### src/rtl/mem_stage_if.sv
// Data-memory request/acknowledge bus between the MEM stage and the data memory.
// Latency: none, plain wires.
// Backpressure: the master holds req and its payload until ack, or until it drops the access on timeout.
interface mem_stage_if;
    logic        req;
    logic        we;
    logic [31:0] addr;
    logic [3:0]  be;
    logic [31:0] wdata;
    logic        ack;
    logic [31:0] rdata;

    modport master (
        output req, we, addr, be, wdata,
        input  ack, rdata
    );

    modport slave (
        input  req, we, addr, be, wdata,
        output ack, rdata
    );
endinterface

### src/rtl/mem_stage.sv
// MEM stage: EX/MEM register, data-memory req/ack access with timeout, MEM/WB register and forwarding taps; MEM_SUBWORD_EN adds byte/half accesses.
// Latency: non-memory op 1 cycle EX/MEM->MEM/WB; load/store 1 cycle plus the cycles spent waiting for dmem ack.
// Backpressure: mem_stall (combinational) freezes PC, IF/ID and ID/EX while an access waits for ack; abort after TIMEOUT_CYCLES-1 wait cycles.
module mem_stage #(
    parameter int TIMEOUT_CYCLES = 16
) (
    input  logic        clk,
    input  logic        reset,
    input  logic        ex_valid,
    input  logic [31:0] ex_ALUout,
    input  logic [31:0] ex_RegB,
    input  logic        ex_MemRead,
    input  logic        ex_MemWrite,
    input  logic [1:0]  ex_MemSize,
    input  logic        ex_MemSigned,
    input  logic        ex_RegWrite,
    input  logic [4:0]  ex_WriteAddr,
    output logic        mem_stall,
    output logic [31:0] ALUout_EX_MEM_out,
    output logic        RegWrite_EX_MEM,
    output logic [4:0]  WriteAddr_EX_MEM,
    mem_stage_if.master dmem,
    output logic        wb_valid,
    output logic        wb_RegWrite,
    output logic [4:0]  wb_WriteAddr,
    output logic [31:0] ALU_out_MEM_WB_out,
    output logic        mem_err
);
    localparam int CW = $clog2(TIMEOUT_CYCLES);

    typedef struct packed {
        logic        valid;
        logic [31:0] alu;
        logic [31:0] regb;
        logic        rd;
        logic        wr;
`ifdef MEM_SUBWORD_EN
        logic [1:0]  size;
        logic        sgn;
`endif
        logic        rw;
        logic [4:0]  wa;
    } exmem_t;

    typedef enum logic [0:0] {IDLE, ACCESS} state_t;

    exmem_t          exmem;
    state_t          state;
    logic [CW-1:0]   cnt;

    logic            memop;
    logic            misaligned;
    logic            bad_align;
    logic            access;
    logic            abort;
    logic [3:0]      be;
    logic [31:0]     wdata;
    logic [31:0]     addr;
    logic [31:0]     load_data;

    // A real load or store sits in EX/MEM; a misaligned one never reaches the bus.
    assign memop     = exmem.valid & (exmem.rd | exmem.wr);
    assign bad_align = memop & misaligned;
    assign access    = memop & ~misaligned;
    assign abort     = access & (state == ACCESS) & ~dmem.ack
                     & (cnt == CW'(TIMEOUT_CYCLES - 1));
    assign mem_stall = access & ~dmem.ack & ~abort;

    // Request payload comes straight from EX/MEM, so it stays stable while held.
    assign dmem.req   = access;
    assign dmem.we    = exmem.wr & ~exmem.rd;
    assign dmem.addr  = addr;
    assign dmem.be    = be;
    assign dmem.wdata = wdata;

    assign ALUout_EX_MEM_out = exmem.alu;
    assign RegWrite_EX_MEM   = exmem.valid & exmem.rw;
    assign WriteAddr_EX_MEM  = exmem.wa;

`ifdef MEM_SUBWORD_EN
    logic [7:0]  ld_byte;
    logic [15:0] ld_half;

    // Lane enables, replicated store data and alignment check from size and low address bits.
    always_comb begin
        be         = 4'hF;
        wdata      = exmem.regb;
        misaligned = 1'b0;
        case (exmem.size)
            2'b00: begin
                be    = 4'b0001 << exmem.alu[1:0];
                wdata = {4{exmem.regb[7:0]}};
            end
            2'b01: begin
                be         = exmem.alu[1] ? 4'b1100 : 4'b0011;
                wdata      = {2{exmem.regb[15:0]}};
                misaligned = exmem.alu[0];
            end
            default: misaligned = (exmem.alu[1:0] != 2'b00);
        endcase
    end

    // Pick the addressed lane of the read data and sign/zero-extend it.
    always_comb begin
        case (exmem.alu[1:0])
            2'd0:    ld_byte = dmem.rdata[7:0];
            2'd1:    ld_byte = dmem.rdata[15:8];
            2'd2:    ld_byte = dmem.rdata[23:16];
            default: ld_byte = dmem.rdata[31:24];
        endcase
        ld_half = exmem.alu[1] ? dmem.rdata[31:16] : dmem.rdata[15:0];
        case (exmem.size)
            2'b00:   load_data = {{24{exmem.sgn & ld_byte[7]}}, ld_byte};
            2'b01:   load_data = {{16{exmem.sgn & ld_half[15]}}, ld_half};
            default: load_data = dmem.rdata;
        endcase
    end

    assign addr = exmem.alu;
`else
    logic unused_cfg;

    assign be         = 4'hF;
    assign wdata      = exmem.regb;
    assign misaligned = 1'b0;
    assign load_data  = dmem.rdata;
    assign addr       = {exmem.alu[31:2], 2'b00};
    assign unused_cfg = ^{ex_MemSize, ex_MemSigned};
`endif

    // EX/MEM register: accept the EX instruction unless the current access is still waiting.
    always_ff @(posedge clk or negedge reset) begin
        if (!reset) begin
            exmem <= '0;
        end else if (!mem_stall) begin
            exmem.valid <= ex_valid;
            exmem.alu   <= ex_ALUout;
            exmem.regb  <= ex_RegB;
            exmem.rd    <= ex_MemRead;
            exmem.wr    <= ex_MemWrite;
`ifdef MEM_SUBWORD_EN
            exmem.size  <= ex_MemSize;
            exmem.sgn   <= ex_MemSigned;
`endif
            exmem.rw    <= ex_RegWrite;
            exmem.wa    <= ex_WriteAddr;
        end
    end

    // Access FSM: counts wait cycles after the first unacknowledged request cycle.
    always_ff @(posedge clk or negedge reset) begin
        if (!reset) begin
            state <= IDLE;
            cnt   <= '0;
        end else begin
            case (state)
                IDLE: begin
                    if (access && !dmem.ack) begin
                        state <= ACCESS;
                        cnt   <= CW'(1);
                    end
                end
                default: begin
                    if (!access || dmem.ack || abort) begin
                        state <= IDLE;
                        cnt   <= '0;
                    end else begin
                        cnt <= cnt + 1'b1;
                    end
                end
            endcase
        end
    end

    // MEM/WB register: retire on completion, insert a bubble (keeping data) while stalled.
    always_ff @(posedge clk or negedge reset) begin
        if (!reset) begin
            wb_valid           <= 1'b0;
            wb_RegWrite        <= 1'b0;
            wb_WriteAddr       <= '0;
            ALU_out_MEM_WB_out <= '0;
        end else if (!mem_stall) begin
            wb_valid           <= exmem.valid;
            wb_RegWrite        <= exmem.valid & exmem.rw & ~abort & ~bad_align;
            wb_WriteAddr       <= exmem.wa;
            ALU_out_MEM_WB_out <= (memop & exmem.rd) ? load_data : exmem.alu;
        end else begin
            wb_valid    <= 1'b0;
            wb_RegWrite <= 1'b0;
        end
    end

    // Sticky error flag: set by a timed-out or misaligned access, cleared only by reset.
    always_ff @(posedge clk or negedge reset) begin
        if (!reset) begin
            mem_err <= 1'b0;
        end else if (abort || bad_align) begin
            mem_err <= 1'b1;
        end
    end
endmodule

### src/flat_wrapper.sv
// flat-port wrapper written by rule: the top's interface ports become plain ports
module mem_stage_flat 
#(
    parameter int TIMEOUT_CYCLES = 16
)
  (clk, reset, ex_valid, ex_ALUout, ex_RegB, ex_MemRead, ex_MemWrite, ex_MemSize, ex_MemSigned, ex_RegWrite, ex_WriteAddr, mem_stall, ALUout_EX_MEM_out, RegWrite_EX_MEM, WriteAddr_EX_MEM, wb_valid, wb_RegWrite, wb_WriteAddr, ALU_out_MEM_WB_out, mem_err, dmem_req, dmem_we, dmem_addr, dmem_be, dmem_wdata, dmem_ack, dmem_rdata);
  mem_stage_if dmem_i ();
  input  logic clk;
  input  logic reset;
  input  logic ex_valid;
  input  logic [31:0] ex_ALUout;
  input  logic [31:0] ex_RegB;
  input  logic ex_MemRead;
  input  logic ex_MemWrite;
  input  logic [1:0] ex_MemSize;
  input  logic ex_MemSigned;
  input  logic ex_RegWrite;
  input  logic [4:0] ex_WriteAddr;
  output logic mem_stall;
  output logic [31:0] ALUout_EX_MEM_out;
  output logic RegWrite_EX_MEM;
  output logic [4:0] WriteAddr_EX_MEM;
  output logic wb_valid;
  output logic wb_RegWrite;
  output logic [4:0] wb_WriteAddr;
  output logic [31:0] ALU_out_MEM_WB_out;
  output logic mem_err;
  output wire logic [$bits(dmem_i.req)-1:0] dmem_req;
  output wire logic [$bits(dmem_i.we)-1:0] dmem_we;
  output wire logic [$bits(dmem_i.addr)-1:0] dmem_addr;
  output wire logic [$bits(dmem_i.be)-1:0] dmem_be;
  output wire logic [$bits(dmem_i.wdata)-1:0] dmem_wdata;
  input wire logic [$bits(dmem_i.ack)-1:0] dmem_ack;
  input wire logic [$bits(dmem_i.rdata)-1:0] dmem_rdata;
  assign dmem_req = dmem_i.req;
  assign dmem_we = dmem_i.we;
  assign dmem_addr = dmem_i.addr;
  assign dmem_be = dmem_i.be;
  assign dmem_wdata = dmem_i.wdata;
  assign dmem_i.ack = dmem_ack;
  assign dmem_i.rdata = dmem_rdata;
  mem_stage #(.TIMEOUT_CYCLES(TIMEOUT_CYCLES)) u_core (.clk(clk), .reset(reset), .ex_valid(ex_valid), .ex_ALUout(ex_ALUout), .ex_RegB(ex_RegB), .ex_MemRead(ex_MemRead), .ex_MemWrite(ex_MemWrite), .ex_MemSize(ex_MemSize), .ex_MemSigned(ex_MemSigned), .ex_RegWrite(ex_RegWrite), .ex_WriteAddr(ex_WriteAddr), .mem_stall(mem_stall), .ALUout_EX_MEM_out(ALUout_EX_MEM_out), .RegWrite_EX_MEM(RegWrite_EX_MEM), .WriteAddr_EX_MEM(WriteAddr_EX_MEM), .dmem(dmem_i), .wb_valid(wb_valid), .wb_RegWrite(wb_RegWrite), .wb_WriteAddr(wb_WriteAddr), .ALU_out_MEM_WB_out(ALU_out_MEM_WB_out), .mem_err(mem_err));
endmodule
### config.mk
export PLATFORM = asap7
export DESIGN_NAME = mem_stage_flat
export DESIGN_NICKNAME = d
export VERILOG_FILES = /design/src/rtl/mem_stage_if.sv /design/src/rtl/mem_stage.sv /design/src/flat_wrapper.sv
export SDC_FILE = /design/constraint.sdc
export NUM_CORES = 1
export LEC_CHECK = 0
export ABC_AREA = 0
export ABC_CLOCK_PERIOD_IN_PS = 230
export BUFFER_PORTS_ARGS = -buffer_cell BUFx2_ASAP7_75t_R
export CAP_MARGIN = 20
export CORE_MARGIN = 1.2
export CORE_UTILIZATION = 39
export CORNER = TC
export DETAILED_ROUTE_END_ITERATION = 7
export PLACE_DENSITY = 0.76
export SLEW_MARGIN = 5
export SYNTH_ARGS = -nofsm -noshare
export SYNTH_HDL_FRONTEND = slang
export SYNTH_SLANG_ARGS = --single-unit
### constraint.sdc
# times in ps, capacitances in fF
create_clock -name clk -period 230 [get_ports clk]
set_input_delay 23 -clock clk [delete_from_list [all_inputs] [get_ports clk]]
set_output_delay 23 -clock clk [all_outputs]
set_load 2 [all_outputs]
==> run metrics <==
status finished with violations; failing checks negative hold slack, max-slew violations, negative setup slack; DRT Pass-1 Iters 4; port bufs 250; initial DRC count roughly 150; final worst setup slack -64.5 ps; crit end category flop; hold slack -1.63 ps; final wirelength 2910 um; Core ar. 234 sq um; leakage about 0.12 uW; PwrDens about 14000 mW/mm^2; register area roughly 45 sq um; share of cells above drive strength 1 a little under three fifths; Max-cap violations 0; gr usage total a little over a tenth; Worst slew margin -20.9%; total grt overflow 0; htree depth 4; starting density of the core 40.1%; Synth area leader DFFASRHQNx1; pre-CTS setup slack -9.94 ps; Final #Nets roughly 1.4k; M3 routed WL 1500 um; vias in the first global route approximately 8.3k; Max Slew Vio Count 51; Setup-failing EPs final approximately 110; Worst Reg-to-Reg Cells 8; Max clock buf depth 2; Syn-to-layout area delta 56.5%; total power about 2100 uW; number of antenna-violating nets in the routed design 0; Period minus WS final around 300 ps; ranking of synthesized cells by area DFFASRHQNx1, BUFx2, AND3x1; Synth Register Bits 118; DR WL M4 344 um; # clock sinks between 100 and 150; Yosys warning count 1; Die X ~18 um; CTS tree built; IO Count 260; Hold Crit Class in -> async; peak supply drop 6.31 mV; FMAX 3400 MHz; die height 17.9 um; Arrival @ worst endpoint 358 ps; wire per inst 2.08 um; Tcrit/Tclk final 128%; end of the worst register-to-register path u_core.dmem.wdata[3]$_DFFE_PN0N_; Core Rows 56; GPL Wtd Cong roughly 0.56; routed vias/inst between 6 and 7; largest net degree at the start of global routing between 100 and 150; Startpoint Class flop; RSZ-0062 raised after global routing yes; CTS root buf BUFx4; Layout Skew approximately 5.6 ps; vias post-DR a little under 9k; clock latency on the worst-skew pair roughly 83 ps; Multi-input gate area 31.4 sq um; Reg-to-Reg Start u_core.cnt[2]$_DFFE_PN0P_; filler cell count between 1k and 1.5k; Diodes inserted 0; WL M2 between 800 and 900 um; Seq/Total Area, Yosys a little under half; synthesized area roughly 94 sq um; hpwl dp roughly 1700 um; setup slack, reg-to-reg -64 ps; clock buffer count from CTS 17; synth unique cells 26; CP required around 300 ps; drc violations 0; first-pass GRT wire length around 4300 um; Fin. Hold Viols 1; Synth Area per Inst between 0.1 and 0.15 sq um; critical path type reg -> reg; synthesized instance count between 700 and 800; crit-path max FO 8; die area ~320 sq um; Worst Tran Pin Value ~390 ps; Worst-path clk slew 14 ps; top cell type's share of synthesized area a little under half
## kinds of logic after synthesis
logic type      synth area share (%)
other cells                   0.0935
simple gates                    11.8
flops                           47.8
buf+inv                         18.6
compound gates                  21.7
## layout make-up
type,instances,share of cell area (%)
clock buffers,23,3.02
clock inverters,9,0.677
inverters,118,3.62
multi-input cells,309,21.5
flip-flops and latches,118,30.6
well taps,112,2.23
tie cells,124,3.71
repair buffers,585,34.7
## worst max path at each step
stage                                 from                                 to
6_report         u_core.cnt[2]$_DFFE_PN0P_   u_core.dmem.wdata[3]$_DFFE_PN0N_
5_1_grt             u_core.state$_DFF_PN0_                          mem_stall
4_1_cts          u_core.cnt[0]$_DFFE_PN0P_                          mem_stall
3_5_place_dp        u_core.state$_DFF_PN0_  u_core.dmem.wdata[22]$_DFFE_PN0N_
3_3_place_gp        u_core.state$_DFF_PN0_  u_core.dmem.wdata[23]$_DFFE_PN0N_
2_1_floorplan  u_core.exmem[6]$_DFFE_PN0N_          u_core.cnt[2]$_DFFE_PN0P_
## registers in the layout, indices dropped and copies added (netlist names)
name	flops
u_core.ALU_out_MEM_WB_out	32
u_core.ALUout_EX_MEM_out	32
u_core.dmem.wdata	32
u_core.WriteAddr_EX_MEM	5
u_core.wb_WriteAddr	5
u_core.cnt	4
u_core.exmem	4
u_core.mem_err	1
u_core.state	1
u_core.wb_RegWrite	1
u_core.wb_valid	1
## stage by stage
step                util [%]  std cells  setup TNS, ps  instance area (sq um)
floorplan                  -        825          -2337                   99.2
global placement        48.6       1078           -538                    114
detailed placement      48.6       1078           -757                    114
CTS                     61.2       1370          -4276                    143
global route            62.7       1398          -5232                    146
finish                  62.7       1398          -4748                    146
## cells in the final DEF (no fill, tap or decap)
master        count
INVx2             6
BUFx2           490
BUFx6f           24
BUFx12f          30
OR5x1             1
BUFx10           17
TIELOx1           2
OA21x2           38
AOI211x1          1
OAI21x1          33
AO21x1           16
DFFASRHQNx1     118
OR3x1            36
INVx3             4
AND3x1           74
NOR3x1            1
INVx4             3
OR4x1             1
CKINVDCx5p33      1
BUFx3            38
NAND2x1           3
AND4x1            4
NOR2x1            1
TIEHIx1         122
AND2x4            1
AO21x2           63
AO22x1           32
BUFx8             6
INVx1           111
AO211x2           1
NOR2x2            1
INVx5             2
AOI21x1           1
BUFx4             2
AND2x2            1
BUFx4f            1
## worst max-delay path, cell delays in order, from the launching register on
cell,delay (ps)
DFFASRHQNx1,62
OR5x1,57
NAND2x1,22
BUFx6f,24
BUFx3,17
BUFx6f,18
BUFx12f,21
BUFx12f,23
AO21x2,20
## cells in the mapped netlist
library cell	count
BUFx2	130
DFFASRHQNx1	118
INVx1	117
AND3x1	74
AO21x2	63
OA21x2	38
OR3x1	36
OAI21x1	33
AO22x1	32
AO21x1	16
BUFx3	13
BUFx4f	9
AND4x1	4
BUFx6f	4
NAND2x1	3
AND2x2	2
NOR2x1	2
AO211x2	1
AOI211x1	1
AOI21x1	1
INVx2	1
NOR3x1	1
OR4x1	1
OR5x1	1
TIEHIx1	1
TIELOx1	1
## repair_timing
item	in CTS	in global routing
gates cloned	13	2
pin swaps	31	21
resized for setup	89	35
hold buffers	229	16
endpoints found under the setup margin	115	142
setup buffers	20	14
hold endpoints to repair	208	20
## layer usage
metal | up-vias | GRT usage (%)
M7 | - | 0
M6 | 2 | 0
M5 | 4 | 4.45
M4 | 172 | 4.07
M3 | 784 | 22.2
M2 | 4609 | 20.6
M1 | 3203 | -
## power breakdown
part	leakage [uW]	switching, uW	internal (uW)
combinational	0.0916	356	400
sequential	0.0210	38.8	618
clock	0.00737	277	408
total	0.120	672	1430
Power figures use the tool's default switching activity.
